## config.mk

```make
export PLATFORM = asap7
export DESIGN_NAME = wordcount_cmd_sequencer
export DESIGN_NICKNAME = d
export VERILOG_FILES = /design/src/rtl/wordcount_pkg.sv /design/src/rtl/wordcount_cmd_fifo.sv /design/src/rtl/wordcount_cmd_sequencer.sv
export SDC_FILE = /design/constraint.sdc
export NUM_CORES = 1
export LEC_CHECK = 0
export BUFFER_PORTS_ARGS = -buffer_cell BUFx2_ASAP7_75t_R
export CAP_MARGIN = 10
export CORE_MARGIN = 1.5
export CORE_UTILIZATION = 45
export CORNER = BC
export DETAILED_ROUTE_END_ITERATION = 8
export SKIP_LAST_GASP = 1
export SLEW_MARGIN = 20
export SYNTH_ARGS = -nofsm -noshare
export SYNTH_HDL_FRONTEND = slang
export SYNTH_SLANG_ARGS = --single-unit
```

## constraint.sdc

```tcl
# times in ps, capacitances in fF
create_clock -name clk -period 363 [get_ports clk]
set_clock_uncertainty 15 [all_clocks]
set_input_delay 36.3 -clock clk [delete_from_list [all_inputs] [get_ports clk]]
set_output_delay 36.3 -clock clk [all_outputs]
set_load 1 [all_outputs]
```

## src/rtl/wordcount_pkg.sv

```systemverilog
// Shared types and constants for the wordcount command sequencer:
// legal command codes, the queued descriptor layout and the issue FSM states.
package wordcount_pkg;

    localparam logic [31:0] CMD_SEARCH_AND_ADD = 32'd1;
    localparam logic [31:0] CMD_RESULT_COPY    = 32'd2;
    localparam logic [31:0] CMD_ACCUM_CLEAR    = 32'd3;

    typedef struct packed {
        logic [31:0] command;
        logic [31:0] num_of_words;
        logic [63:0] memory_offset;
    } cmd_desc_t;

    typedef enum logic [2:0] {
        ST_IDLE      = 3'd0,
        ST_CHECK     = 3'd1,
        ST_KICK      = 3'd2,
        ST_WAIT_ACK  = 3'd3,
        ST_WAIT_DONE = 3'd4
    } seq_state_t;

    function automatic logic is_legal_cmd(input logic [31:0] code);
        return (code == CMD_SEARCH_AND_ADD) || (code == CMD_RESULT_COPY) ||
               (code == CMD_ACCUM_CLEAR);
    endfunction

endpackage

```

## src/rtl/wordcount_cmd_fifo.sv

```systemverilog
// Descriptor FIFO: power-of-two depth, flush empties it and wins over a push,
// head is read straight from the storage registers at the read pointer.
module wordcount_cmd_fifo
    import wordcount_pkg::*;
#(
    parameter int DEPTH = 4
) (
    input  logic      clk,
    input  logic      rst_n,
    input  logic      flush_i,
    input  logic      push_i,
    input  cmd_desc_t push_data_i,
    input  logic      pop_i,
    output cmd_desc_t head_o,
    output logic      full_o,
    output logic      empty_o
);

    localparam int AW = $clog2(DEPTH);
    localparam int CW = AW + 1;
    localparam logic [CW-1:0] FULL_CNT = CW'(DEPTH);
    localparam logic [CW-1:0] CNT_ONE  = CW'(1);
    localparam logic [AW-1:0] PTR_ONE  = AW'(1);

    cmd_desc_t       mem_q [DEPTH];
    logic [AW-1:0]   wr_ptr_q, wr_ptr_d;
    logic [AW-1:0]   rd_ptr_q, rd_ptr_d;
    logic [CW-1:0]   count_q, count_d;
    logic            do_push_s, do_pop_s;

    assign full_o  = (count_q == FULL_CNT);
    assign empty_o = (count_q == '0);
    assign head_o  = mem_q[rd_ptr_q];

    // Next pointer/occupancy state; pointers wrap naturally at DEPTH.
    always_comb begin
        wr_ptr_d  = wr_ptr_q;
        rd_ptr_d  = rd_ptr_q;
        count_d   = count_q;
        do_push_s = 1'b0;
        do_pop_s  = 1'b0;
        if (flush_i) begin
            wr_ptr_d = '0;
            rd_ptr_d = '0;
            count_d  = '0;
        end else begin
            do_push_s = push_i && !full_o;
            do_pop_s  = pop_i && !empty_o;
            wr_ptr_d  = do_push_s ? (wr_ptr_q + PTR_ONE) : wr_ptr_q;
            rd_ptr_d  = do_pop_s ? (rd_ptr_q + PTR_ONE) : rd_ptr_q;
            case ({do_push_s, do_pop_s})
                2'b10:   count_d = count_q + CNT_ONE;
                2'b01:   count_d = count_q - CNT_ONE;
                default: count_d = count_q;
            endcase
        end
    end

    // Pointer, occupancy and storage registers.
    always_ff @(posedge clk or negedge rst_n) begin
        if (!rst_n) begin
            wr_ptr_q <= '0;
            rd_ptr_q <= '0;
            count_q  <= '0;
            for (int i = 0; i < DEPTH; i++) begin
                mem_q[i] <= '0;
            end
        end else begin
            wr_ptr_q <= wr_ptr_d;
            rd_ptr_q <= rd_ptr_d;
            count_q  <= count_d;
            if (do_push_s) begin
                mem_q[wr_ptr_q] <= push_data_i;
            end
        end
    end

endmodule

```

## src/rtl/wordcount_cmd_sequencer.sv

```systemverilog
// Queues host command descriptors and issues them one at a time to the
// wordcount top as single-cycle kicks, tracking completions, drops and lost kicks.
module wordcount_cmd_sequencer
    import wordcount_pkg::*;
#(
    parameter int FIFO_DEPTH  = 4,
    parameter int ACK_TIMEOUT = 16
) (
    input  logic        clk,
    input  logic        reset,
    input  logic        s_cmd_valid,
    output logic        s_cmd_ready,
    input  logic [31:0] s_cmd_command,
    input  logic [31:0] s_cmd_num_of_words,
    input  logic [63:0] s_cmd_memory_offset,
    input  logic        flush,
    output logic        kick,
    output logic [31:0] command,
    output logic [31:0] num_of_words,
    output logic [63:0] global_memory_offset,
    input  logic        busy,
    output logic        seq_idle,
    output logic        done,
    output logic [31:0] done_count,
    output logic [15:0] drop_count,
    output logic        ack_timeout_err
);

    localparam int TW = $clog2(ACK_TIMEOUT + 1);
    localparam logic [TW-1:0] TMO_LOAD = TW'(ACK_TIMEOUT);
    localparam logic [TW-1:0] TMO_ONE  = TW'(1);

    seq_state_t  state_q, state_d;
    cmd_desc_t   desc_q, desc_d;
    cmd_desc_t   head_s, push_data_s;
    logic [TW-1:0] tmo_q, tmo_d;
    logic        kick_q, kick_d;
    logic        done_q, done_d;
    logic        err_q, err_d;
    logic [31:0] done_cnt_q, done_cnt_d;
    logic [15:0] drop_cnt_q, drop_cnt_d;
    logic        ready_en_q;
    logic        push_s, pop_s, full_s, empty_s;

    // Ready is the pre-pop "not full": a push into a full FIFO is refused even
    // when the sequencer pops in the same cycle (no look-ahead).
    assign s_cmd_ready = ready_en_q && !full_s;
    assign push_s      = s_cmd_valid && s_cmd_ready;
    assign push_data_s = '{command: s_cmd_command, num_of_words: s_cmd_num_of_words,
                           memory_offset: s_cmd_memory_offset};

    wordcount_cmd_fifo #(.DEPTH(FIFO_DEPTH)) u_fifo (
        .clk         (clk),
        .rst_n       (reset),
        .flush_i     (flush),
        .push_i      (push_s),
        .push_data_i (push_data_s),
        .pop_i       (pop_s),
        .head_o      (head_s),
        .full_o      (full_s),
        .empty_o     (empty_s)
    );

    // Issue FSM next state; a flush in IDLE suppresses the pop so nothing queued escapes it.
    always_comb begin
        state_d    = state_q;
        desc_d     = desc_q;
        tmo_d      = tmo_q;
        kick_d     = 1'b0;
        done_d     = 1'b0;
        err_d      = err_q;
        done_cnt_d = done_cnt_q;
        drop_cnt_d = drop_cnt_q;
        pop_s      = 1'b0;
        case (state_q)
            ST_IDLE: begin
                if (!empty_s && !flush) begin
                    pop_s   = 1'b1;
                    desc_d  = head_s;
                    state_d = ST_CHECK;
                end else begin
                    state_d = ST_IDLE;
                end
            end
            ST_CHECK: begin
                if (!is_legal_cmd(desc_q.command)) begin
                    drop_cnt_d = (drop_cnt_q == 16'hFFFF) ? drop_cnt_q : (drop_cnt_q + 16'd1);
                    state_d    = ST_IDLE;
                end else if (!busy) begin
                    kick_d  = 1'b1;
                    state_d = ST_KICK;
                end else begin
                    state_d = ST_CHECK;
                end
            end
            ST_KICK: begin
                tmo_d   = TMO_LOAD;
                state_d = ST_WAIT_ACK;
            end
            ST_WAIT_ACK: begin
                if (busy) begin
                    state_d = ST_WAIT_DONE;
                end else if (tmo_q <= TMO_ONE) begin
                    err_d   = 1'b1;
                    state_d = ST_IDLE;
                end else begin
                    tmo_d = tmo_q - TMO_ONE;
                end
            end
            ST_WAIT_DONE: begin
                if (!busy) begin
                    done_d     = 1'b1;
                    done_cnt_d = done_cnt_q + 32'd1;
                    state_d    = ST_IDLE;
                end else begin
                    state_d = ST_WAIT_DONE;
                end
            end
            default: state_d = ST_IDLE;
        endcase
    end

    // FSM, held command parameters, pulses and counters.
    always_ff @(posedge clk or negedge reset) begin
        if (!reset) begin
            state_q    <= ST_IDLE;
            desc_q     <= '0;
            tmo_q      <= '0;
            kick_q     <= 1'b0;
            done_q     <= 1'b0;
            err_q      <= 1'b0;
            done_cnt_q <= 32'd0;
            drop_cnt_q <= 16'd0;
            ready_en_q <= 1'b0;
        end else begin
            state_q    <= state_d;
            desc_q     <= desc_d;
            tmo_q      <= tmo_d;
            kick_q     <= kick_d;
            done_q     <= done_d;
            err_q      <= err_d;
            done_cnt_q <= done_cnt_d;
            drop_cnt_q <= drop_cnt_d;
            ready_en_q <= 1'b1;
        end
    end

    assign kick                 = kick_q;
    assign command              = desc_q.command;
    assign num_of_words         = desc_q.num_of_words;
    assign global_memory_offset = desc_q.memory_offset;
    assign done                 = done_q;
    assign done_count           = done_cnt_q;
    assign drop_count           = drop_cnt_q;
    assign ack_timeout_err      = err_q;
    assign seq_idle             = (state_q == ST_IDLE) && empty_s;

endmodule
```

; Yosys cells after proc, flatten, opt, wreduce, memory -nomap -nowiden
; Cells that the tools add are included.
[op_classes]
n_bitwise = 5
muxes = 29
addsub = 7
reduce_logical = 23
eq_ne = 14
n_lt_le_gt_ge = 4
[ops]
columns = cell, count
row1 = 512-bit bitwise mux, 1
row2 = 128-bit 2-to-1 mux, 3
row3 = 128-bit binary-select mux with 2-bit select, 1
row4 = 128-bit demux with 2-bit select, 1
row5 = "32-bit by 2-bit == test with 1-bit output, second input constant", 2
row6 = "32-bit by 1-bit adder with 32-bit output, second input constant", 1
row7 = "32-bit by 1-bit == test with 1-bit output, second input constant", 1
row8 = "16-bit by 1-bit adder with 16-bit output, second input constant", 1
row9 = "16-bit == test, second input constant", 1
row10 = 3-bit case mux with 5 select lines, 1
row11 = 2-bit 2-to-1 mux, 6
row12 = 3-bit 2-to-1 mux, 4
row13 = 5-bit 2-to-1 mux, 2
row14 = 5-bit case mux with 2 select lines, 1
row15 = 3-bit AND reduction, 3
row16 = 1-bit 2-to-1 mux, 8
row17 = 1-bit logical AND, 7
row18 = "3-bit by 2-bit == test with 1-bit output, second input constant", 2
row19 = "3-bit == test, second input constant", 2
row20 = "3-bit greater-or-equal comparator, second input constant", 2
row21 = 3-bit logical NOT, 2
row22 = 2-bit inverter with 3-bit output, 2
row23 = 3-bit case mux with 2 select lines, 1
row24 = 2-bit nonzero test, 3
row25 = 16 further kinds, 24
[word_totals]
output_inout_bits = 181
register_bits = 707
wordCells = 108

; Longest topological paths before layout
; Gate-level depths: netlist (run 1).
[depth]
depth_word = 9
mapped_depth = 9
ltp_nobuf = 6

; Modules after synthesis
; Synthesis (run 1) repeated with hierarchy kept, for this count alone.
[hier_totals]
hier_cells = 3707
hier_area_um2 = 521.949
[modules_own_cells]
columns = module, seq_area_each_um2, cells_each, area_per_inst_um2, instances
row1 = wordcount_cmd_fifo, 196.743, 2871, 398.938, 1
row2 = wordcount_cmd_sequencer, 71.267, 836, 123.011, 1

; Worst setup path after synthesis (run 1)
; No wires, ideal clock.
[synth_timing]
path_kind = reg2reg
from = register state_q[2]
to = register done_cnt_q[31] (netlist: done_count[31])
t_required_ps = 332.8
path_stages_with_launch = 9
t_arrival_ps = 257.5
n_path_buf = 2
path_slack_ps = 75.3
synth_period_minus_slack_ps = 287.7
cell_sequence = DFFASRHQNx1 > OR2x2 > OR5x1 > OR3x1 > BUFx6f > OR5x1 > BUFx6f > OR5x1 > XNOR2x1
[synth_via]
elab_chain_len = 2
[synth_lines]
columns = item, line_no
row1 = "start, declared", wordcount_cmd_sequencer.sv:33  ; seq_state_t state_q, state_d;
row2 = "start signal, assigned", wordcount_cmd_sequencer.sv:136  ; state_q <= state_d;
row3 = 3-bit == test, wordcount_cmd_sequencer.sv:75  ; case (state_q)
row4 = 2-bit AND reduction (no source line), --
row5 = "end signal, assigned", wordcount_cmd_sequencer.sv:142  ; done_cnt_q <= done_cnt_d;
row6 = "end, declared", wordcount_cmd_sequencer.sv:40  ; logic [31:0] done_cnt_q, done_cnt_d;
; Every way passes these cells.
; A chain may end at the register's enable or synchronous reset.

; Worst setup path after layout (run 1)
[layout_timing]
from = register state_q[1]
to = register desc_q (netlist bit global_memory_offset[55])
[layout_via]
elab_chain_len = 2
[layout_lines]
columns = item, line_no
row1 = 3-bit logical NOT, wordcount_cmd_sequencer.sv:75
row2 = 2-bit AND reduction (no source line), --
row3 = "end signal, assigned", wordcount_cmd_sequencer.sv:137  ; desc_q <= desc_d;
row4 = "end, declared", wordcount_cmd_sequencer.sv:34  ; cmd_desc_t desc_q, desc_d;
; Every way passes these cells.

==> impl_metrics.env, run 1 <==
export IMPL_period_needed_ps=314
export IMPL_via_per_inst=6.65
export IMPL_cts_sinks=707
export IMPL_first_iter_violations=793
export IMPL_power_per_cell_area_nw_per_um2=18500
export IMPL_path_cells="NAND2x2 -> OR3x1 -> OR2x4 -> BUFx3 -> AOI21x1"
export IMPL_wl_per_cell_um=2.12
export IMPL_path_class="register to register"
export IMPL_ys_seq_area_share_pct=54.2
export IMPL_crit_slowest_cell="DFFASRHQNx1"
export IMPL_rsz0062_at_grt="false"
export IMPL_hold_end="u_fifo.mem_q[457]$_DFFE_PN0P_"
export IMPL_routed_wirelength_um=11200
export IMPL_yosysUniqueCellTypes=25
export IMPL_die_h_um=36.1
export IMPL_grt_usage_pct=10.2
export IMPL_cts_hold_buf=658
export IMPL_final_setup_tns_ps=0
export IMPL_max_freq_mhz=3180
export IMPL_hpwl_um=6880
export IMPL_reg2reg_slack_ps=49
export IMPL_m3_length_um=5480
export IMPL_vias=35167
export IMPL_antenna_cells=0
export IMPL_syn_area_per_cell_um2=0.146
export IMPL_tightest_slew_ps=208
export IMPL_leakage_nw=308
export IMPL_min_path_type="input pin to register"
export IMPL_drc=0
export IMPL_core_um2=1090
export IMPL_io_buffers=313
export IMPL_hold_viol=0
export IMPL_drive_gt1_share_pct=32.0
export IMPL_reg2reg_depth=5
export IMPL_ys_ff_latch=707
export IMPL_critPathArrivalTime_ps=357
export IMPL_wl_m2_um=4480
export IMPL_io_pins=314
export IMPL_min_period_over_period_pct=86.6
export IMPL_r2r_start="state_q[1]$_DFFE_PN0P_"
export IMPL_start_kind="register"
export IMPL_end_kind="register"
export IMPL_seqCellArea_um2=268
export IMPL_numCtsBuffers=39
export IMPL_drv_slew=0
export IMPL_ant_nets=0
export IMPL_cts_root_buf="BUFx8"
export IMPL_grt_pass1_wl_um=17600
export IMPL_slowest_delay_ps=65
export IMPL_syn_to_final_growth_pct=24.7
export IMPL_final_common_cell="BUFx2"
export IMPL_post_cts_setup_buffers=0
export IMPL_nets=5084
export IMPL_layout_common_cells="973 x BUFx2, 708 x TIEHIx1, 707 x DFFASRHQNx1, 642 x AO21x1, 519 x NOR2x1"
export IMPL_multi_input_area_um2=189
export IMPL_clkTransAtPathRegs_ps=15
export IMPL_critPathRequiredTime_ps=406
export IMPL_yosysWarnings=1
export IMPL_place_gp_congestion=0.543
export IMPL_cts_path_max_buffers=3
export IMPL_grt_remaining_overflow=0
export IMPL_r2r_end="global_memory_offset[55]$_DFFE_PN0P_"
export IMPL_irDropWorstVdd_mv=7.40
export IMPL_cp_buffers_inverters=1
export IMPL_fin_util_pct=56.5
export IMPL_crit_cells=5
export IMPL_fp_row_count=122
export IMPL_grt_pass1_vias=32772
export IMPL_grt_max_degree=125
export IMPL_top_layer_used="M5"
export IMPL_min_delay_start="s_cmd_num_of_words[9]"
export IMPL_min_delay_path_depth=6
export IMPL_wl_m4_um=936
export IMPL_first_pass_iters=6
export IMPL_critPathMaxFanout=33
export IMPL_initial_utilization_pct=45.3
export IMPL_clk_insertion_delay_late_ps=77
export IMPL_n_fill_cell=6017
export IMPL_cts_htree_levels=2
export IMPL_outcome="complete, no violations"
export IMPL_setup_viol=0
export IMPL_crit_family="simple AND/OR/NAND/NOR gates"
export IMPL_synthCells=3378
export IMPL_cts_tree="built"
export IMPL_dieArea_um2=1310
export IMPL_slew_headroom_pct=35.0
export IMPL_die_x_um=36.1
export IMPL_drv_cap=0
export IMPL_syn_area_um2=494
==> per-layer routing <==
layer	vias up	global-route usage, %
M1	13352	-
M2	19913	25.4
M3	1665	21.1
M4	237	1.68
M5	0	1.90
M6	0	0
M7	-	0
==> metrics by stage <==
stage / hold WS [ps] / power, W / setup slack [ps] / instance area [um2] / std cells
after floorplan: 4.40 / 0.00803 / 75.3 / 525 / 4085
after global placement: 22.7 / 0.00887 / 63.3 / 551 / 4558
after detailed placement: 23.1 / 0.00889 / 60.1 / 551 / 4558
after CTS: 0.0830 / 0.0115 / 52.0 / 616 / 5286
after global routing: 0.942 / 0.0118 / 31.1 / 616 / 5286
final: 7.57 / 0.0114 / 48.6 / 616 / 5286
==> area by class of cell <==
class / count / share of cell area, %
Clock buffer: 65 / 2.71
Tie cell: 708 / 5.02
Timing Repair Buffer: 1061 / 13.3
Sequential cell: 707 / 43.5
Inverter: 450 / 3.20
Clock inverter: 5 / 0.116
Tap cell: 306 / 1.45
Multi-Input combinational cell: 1984 / 30.7
==> worst register-to-register path, stage by stage, from the launching register on <==
cell and delay (ps):
DFFASRHQNx1 65, NAND2x2 21, OR3x1 51, OR2x4 66, BUFx3 66, AOI21x1 15
==> power breakdown <==
group          total, W  internal (W)  leakage (nW)  switching [W]
combinational   0.00445       0.00240           206        0.00204
clock           0.00233       0.00129          16.7        0.00104
sequential      0.00464       0.00393          86.1       0.000708
total            0.0114       0.00762           308        0.00380
==> flip-flops by register name (all words and copies together), names as in the netlist, 3 cells and up <==
signal and cells:
global_memory_offset 64, state_q 3, num_of_words 32, command 32, drop_count 16, tmo_q 5
done_count 32, u_fifo.mem_q 512, u_fifo.count_q 3
==> cells in the mapped netlist <==
cell type    count  area share (%)
XNOR2x2         36             1.2
OR3x1           30            0.53
AND2x2         145             2.6
INVx1          450             4.0
OA21x2           8            0.17
NOR3x1           2           0.065
BUFx4f           1           0.024
AO21x1         642              11
NOR2x1         520             9.2
OA211x2        258             6.1
BUFx2          233             3.4
TIEHIx1          1          0.0088
BUFx6f           2           0.059
AND4x1          14            0.29
AND5x1           3           0.071
OAI21x1         16            0.38
AOI21x1        132             3.1
OR5x1            8            0.19
NAND2x2          1           0.029
DFFASRHQNx1    707              54
OR2x2           10            0.18
NAND2x1        133             2.4
AND3x1           8            0.14
XNOR2x1          3            0.11
OR4x1           15            0.31
==> worst max-delay path by stage <==
stage / from / to / slack, ps
6_report: state_q[1]$_DFFE_PN0P_ / global_memory_offset[55]$_DFFE_PN0P_ / 49
5_1_grt: u_fifo.count_q[0]$_DFFE_PN0P_ / u_fifo.mem_q[298]$_DFFE_PN0P_ / 31
4_1_cts: state_q[1]$_DFFE_PN0P_ / done_count[25]$_DFFE_PN0P_ / 52
3_5_place_dp: state_q[1]$_DFFE_PN0P_ / done_count[30]$_DFFE_PN0P_ / 60
3_3_place_gp: state_q[1]$_DFFE_PN0P_ / done_count[30]$_DFFE_PN0P_ / 63
2_1_floorplan: state_q[2]$_DFFE_PN0P_ / done_count[31]$_DFFE_PN0P_ / 75
==> cells by family after synthesis <==
logic type / share of synthesized area (%)
and+or+nand+nor: 15.9
buffers and inverters: 7.50
xor gates and xnor gates: 1.27
AOI/OAI and AO/OA: 21.1
DFF: 54.2
other: 0.00885
Power figures use the tool's default switching activity.
==> inputs of run 2 (changes only) <==
Settings changed: PLACE_DENSITY from default to 0.67.
==> run 2 against run 1 <==
- total power is 1.2% lower
- design area down 0.13%
- sequential power hardly changed
- worst setup slack worse by 7.7 ps
- sequential share of layout area rose by 0.057 points
- register-to-register slack worse by 8 ps
- non-clock buffer count rose by 23
- core utilization decreased by 0.073 points
- maximum frequency is 2.4% lower
- highest routed layer unchanged
- sequential cell count stayed put
==> impl_metrics.env, run 2 (same netlist as run 1, synthesis figures left out) <==
export IMPL_wl_per_cell_um=2.07
export IMPL_initial_utilization_pct=45.3
export IMPL_cts_sinks=707
export IMPL_drv_slew=0
export IMPL_r2r_start="u_fifo.count_q[0]$_DFFE_PN0P_"
export IMPL_top_register="u_fifo.mem_q"
export IMPL_numCtsBuffers=39
export IMPL_io_buffers=313
export IMPL_min_period_over_period_pct=88.7
export IMPL_grt_pass1_vias=32497
export IMPL_drv_cap=0
export IMPL_die_h_um=36.1
export IMPL_clk_insertion_delay_late_ps=77
export IMPL_outcome="complete, no violations"
export IMPL_cts_path_max_buffers=3
export IMPL_period_needed_ps=322
export IMPL_rsz0062_at_grt="false"
export IMPL_path_cells="NAND2x1 -> OA211x2 -> AND4x2 -> BUFx6f -> NOR2x1 -> AO21x1 -> BUFx2"
export IMPL_critPathArrivalTime_ps=376
export IMPL_drive_gt1_share_pct=32.4
export IMPL_end_kind="register"
export IMPL_post_cts_setup_buffers=0
export IMPL_first_pass_iters=5
export IMPL_core_um2=1090
export IMPL_min_delay_start="flush"
export IMPL_cts_resized=0
export IMPL_multi_input_area_um2=189
export IMPL_start_kind="register"
export IMPL_max_freq_mhz=3100
export IMPL_fp_row_count=122
export IMPL_setup_viol=0
export IMPL_r2r_end="u_fifo.mem_q[164]$_DFFE_PN0P_"
export IMPL_min_delay_path_depth=6
export IMPL_top_layer_used="M5"
export IMPL_tightest_slew_ps=221
export IMPL_largest_reg_flops=512
export IMPL_grt_remaining_overflow=0
export IMPL_cts_hold_buf=688
export IMPL_first_iter_violations=997
export IMPL_final_setup_tns_ps=0
export IMPL_crit_family="simple AND/OR/NAND/NOR gates"
export IMPL_leakage_nw=306
export IMPL_clkTransAtPathRegs_ps=14
export IMPL_seqCellArea_um2=268
export IMPL_routed_wirelength_um=11000
export IMPL_min_path_type="input pin to register"
export IMPL_place_gp_congestion=0.546
export IMPL_io_pins=314
export IMPL_hold_viol=0
export IMPL_path_class="register to register"
export IMPL_dieArea_um2=1310
export IMPL_wl_m2_um=4250
export IMPL_via_per_inst=6.67
export IMPL_grt_usage_pct=9.97
export IMPL_hpwl_um=6900
export IMPL_crit_slowest_cell="AND4x2"
export IMPL_n_fill_cell=5607
export IMPL_cp_buffers_inverters=2
export IMPL_grt_pass1_wl_um=17200
export IMPL_grt_max_degree=117
export IMPL_vias=35432
export IMPL_ant_nets=0
export IMPL_reg2reg_depth=7
export IMPL_fin_util_pct=56.5
export IMPL_power_per_cell_area_nw_per_um2=18300
export IMPL_hold_end="u_fifo.count_q[2]$_DFFE_PN0P_"
export IMPL_reg2reg_slack_ps=41
export IMPL_cts_tree="built"
export IMPL_antenna_cells=0
export IMPL_final_common_cell="BUFx2"
export IMPL_wl_m4_um=1070
export IMPL_slowest_delay_ps=66
export IMPL_cts_root_buf="BUFx8"
export IMPL_irDropWorstVdd_mv=7.92
export IMPL_nets=5107
export IMPL_syn_to_final_growth_pct=24.5
export IMPL_m3_length_um=5370
export IMPL_layout_common_cells="1005 x BUFx2, 708 x TIEHIx1, 707 x DFFASRHQNx1, 642 x AO21x1, 519 x NOR2x1"
export IMPL_cts_htree_levels=2
export IMPL_drc=0
export IMPL_critPathRequiredTime_ps=417
export IMPL_critPathMaxFanout=50
export IMPL_slew_headroom_pct=31.1
export IMPL_die_x_um=36.1
==> run 2: cell count changes in the layout (fill, tap and decap cells not counted) <==
cell,before,now
INVx8,0,1
BUFx12,8,4
BUFx3,48,50
BUFx6f,40,32
INVx3,2,8
BUFx2,973,1005
CKINVDCx6p67,1,0
BUFx8,19,11
CKINVDCx12,0,1
BUFx24,2,0
INVx5,2,3
INVx4,1,5
==> run 2: how the worst max path moves through the flow <==
stage | startpoint | to | slack (ps) | cells after the start
after floorplan | state_q[2]$_DFFE_PN0P_ | done_count[31]$_DFFE_PN0P_ | 75 | 8
after detailed placement | state_q[1]$_DFFE_PN0P_ | done_count[30]$_DFFE_PN0P_ | 65 | 6
after global placement | state_q[2]$_DFFE_PN0P_ | done_count[25]$_DFFE_PN0P_ | 67 | 6
final | u_fifo.count_q[0]$_DFFE_PN0P_ | u_fifo.mem_q[164]$_DFFE_PN0P_ | 41 | 7
after CTS | u_fifo.count_q[0]$_DFFE_PN0P_ | u_fifo.mem_q[164]$_DFFE_PN0P_ | 50 | 7
after global routing | u_fifo.count_q[0]$_DFFE_PN0P_ | u_fifo.mem_q[164]$_DFFE_PN0P_ | 32 | 7
==> run 2: routing by layer <==
metal	global-route usage, %	vias to the layer above
M7	0	-
M6	0	0
M5	1.74	0
M4	1.92	224
M3	20.5	1986
M2	24.6	19823
M1	-	13399
==> run 2: area by class of cell <==
cell class | count | area share [%]
Sequential cell | 707 | 43.5
Multi-Input combinational cell | 1984 | 30.8
Timing Repair Buffer | 1084 | 13.4
Tie cell | 708 | 5.03
Inverter | 450 | 3.20
Clock buffer | 54 | 2.32
Tap cell | 306 | 1.45
Clock inverter | 17 | 0.289
==> run 2: power breakdown <==
part           internal [W]  switching [W]  leakage, nW
Clock               0.00113        0.00106         15.3
Sequential          0.00393       0.000697         86.1
Combinational       0.00240        0.00206          204
Total               0.00746        0.00382          306
==> run 2: worst min-delay path: stages <==
cell and delay (ps):
BUFx2 11, BUFx2 14, BUFx2 16, BUFx2 15
AOI21x1 5, BUFx2 12
==> run 2: per-stage QoR <==
step	std cells	setup slack [ps]	area, um2	hold slack (ps)	power (W)
after global placement	4550	66.9	549	22.4	0.00882
after CTS	5309	50.0	615	0.00202	0.0113
after global routing	5310	32.4	616	0.458	0.0117
after detailed placement	4550	65.3	549	22.3	0.00886
final	5310	40.9	616	7.09	0.0113
after floorplan	4085	75.3	525	4.40	0.00803
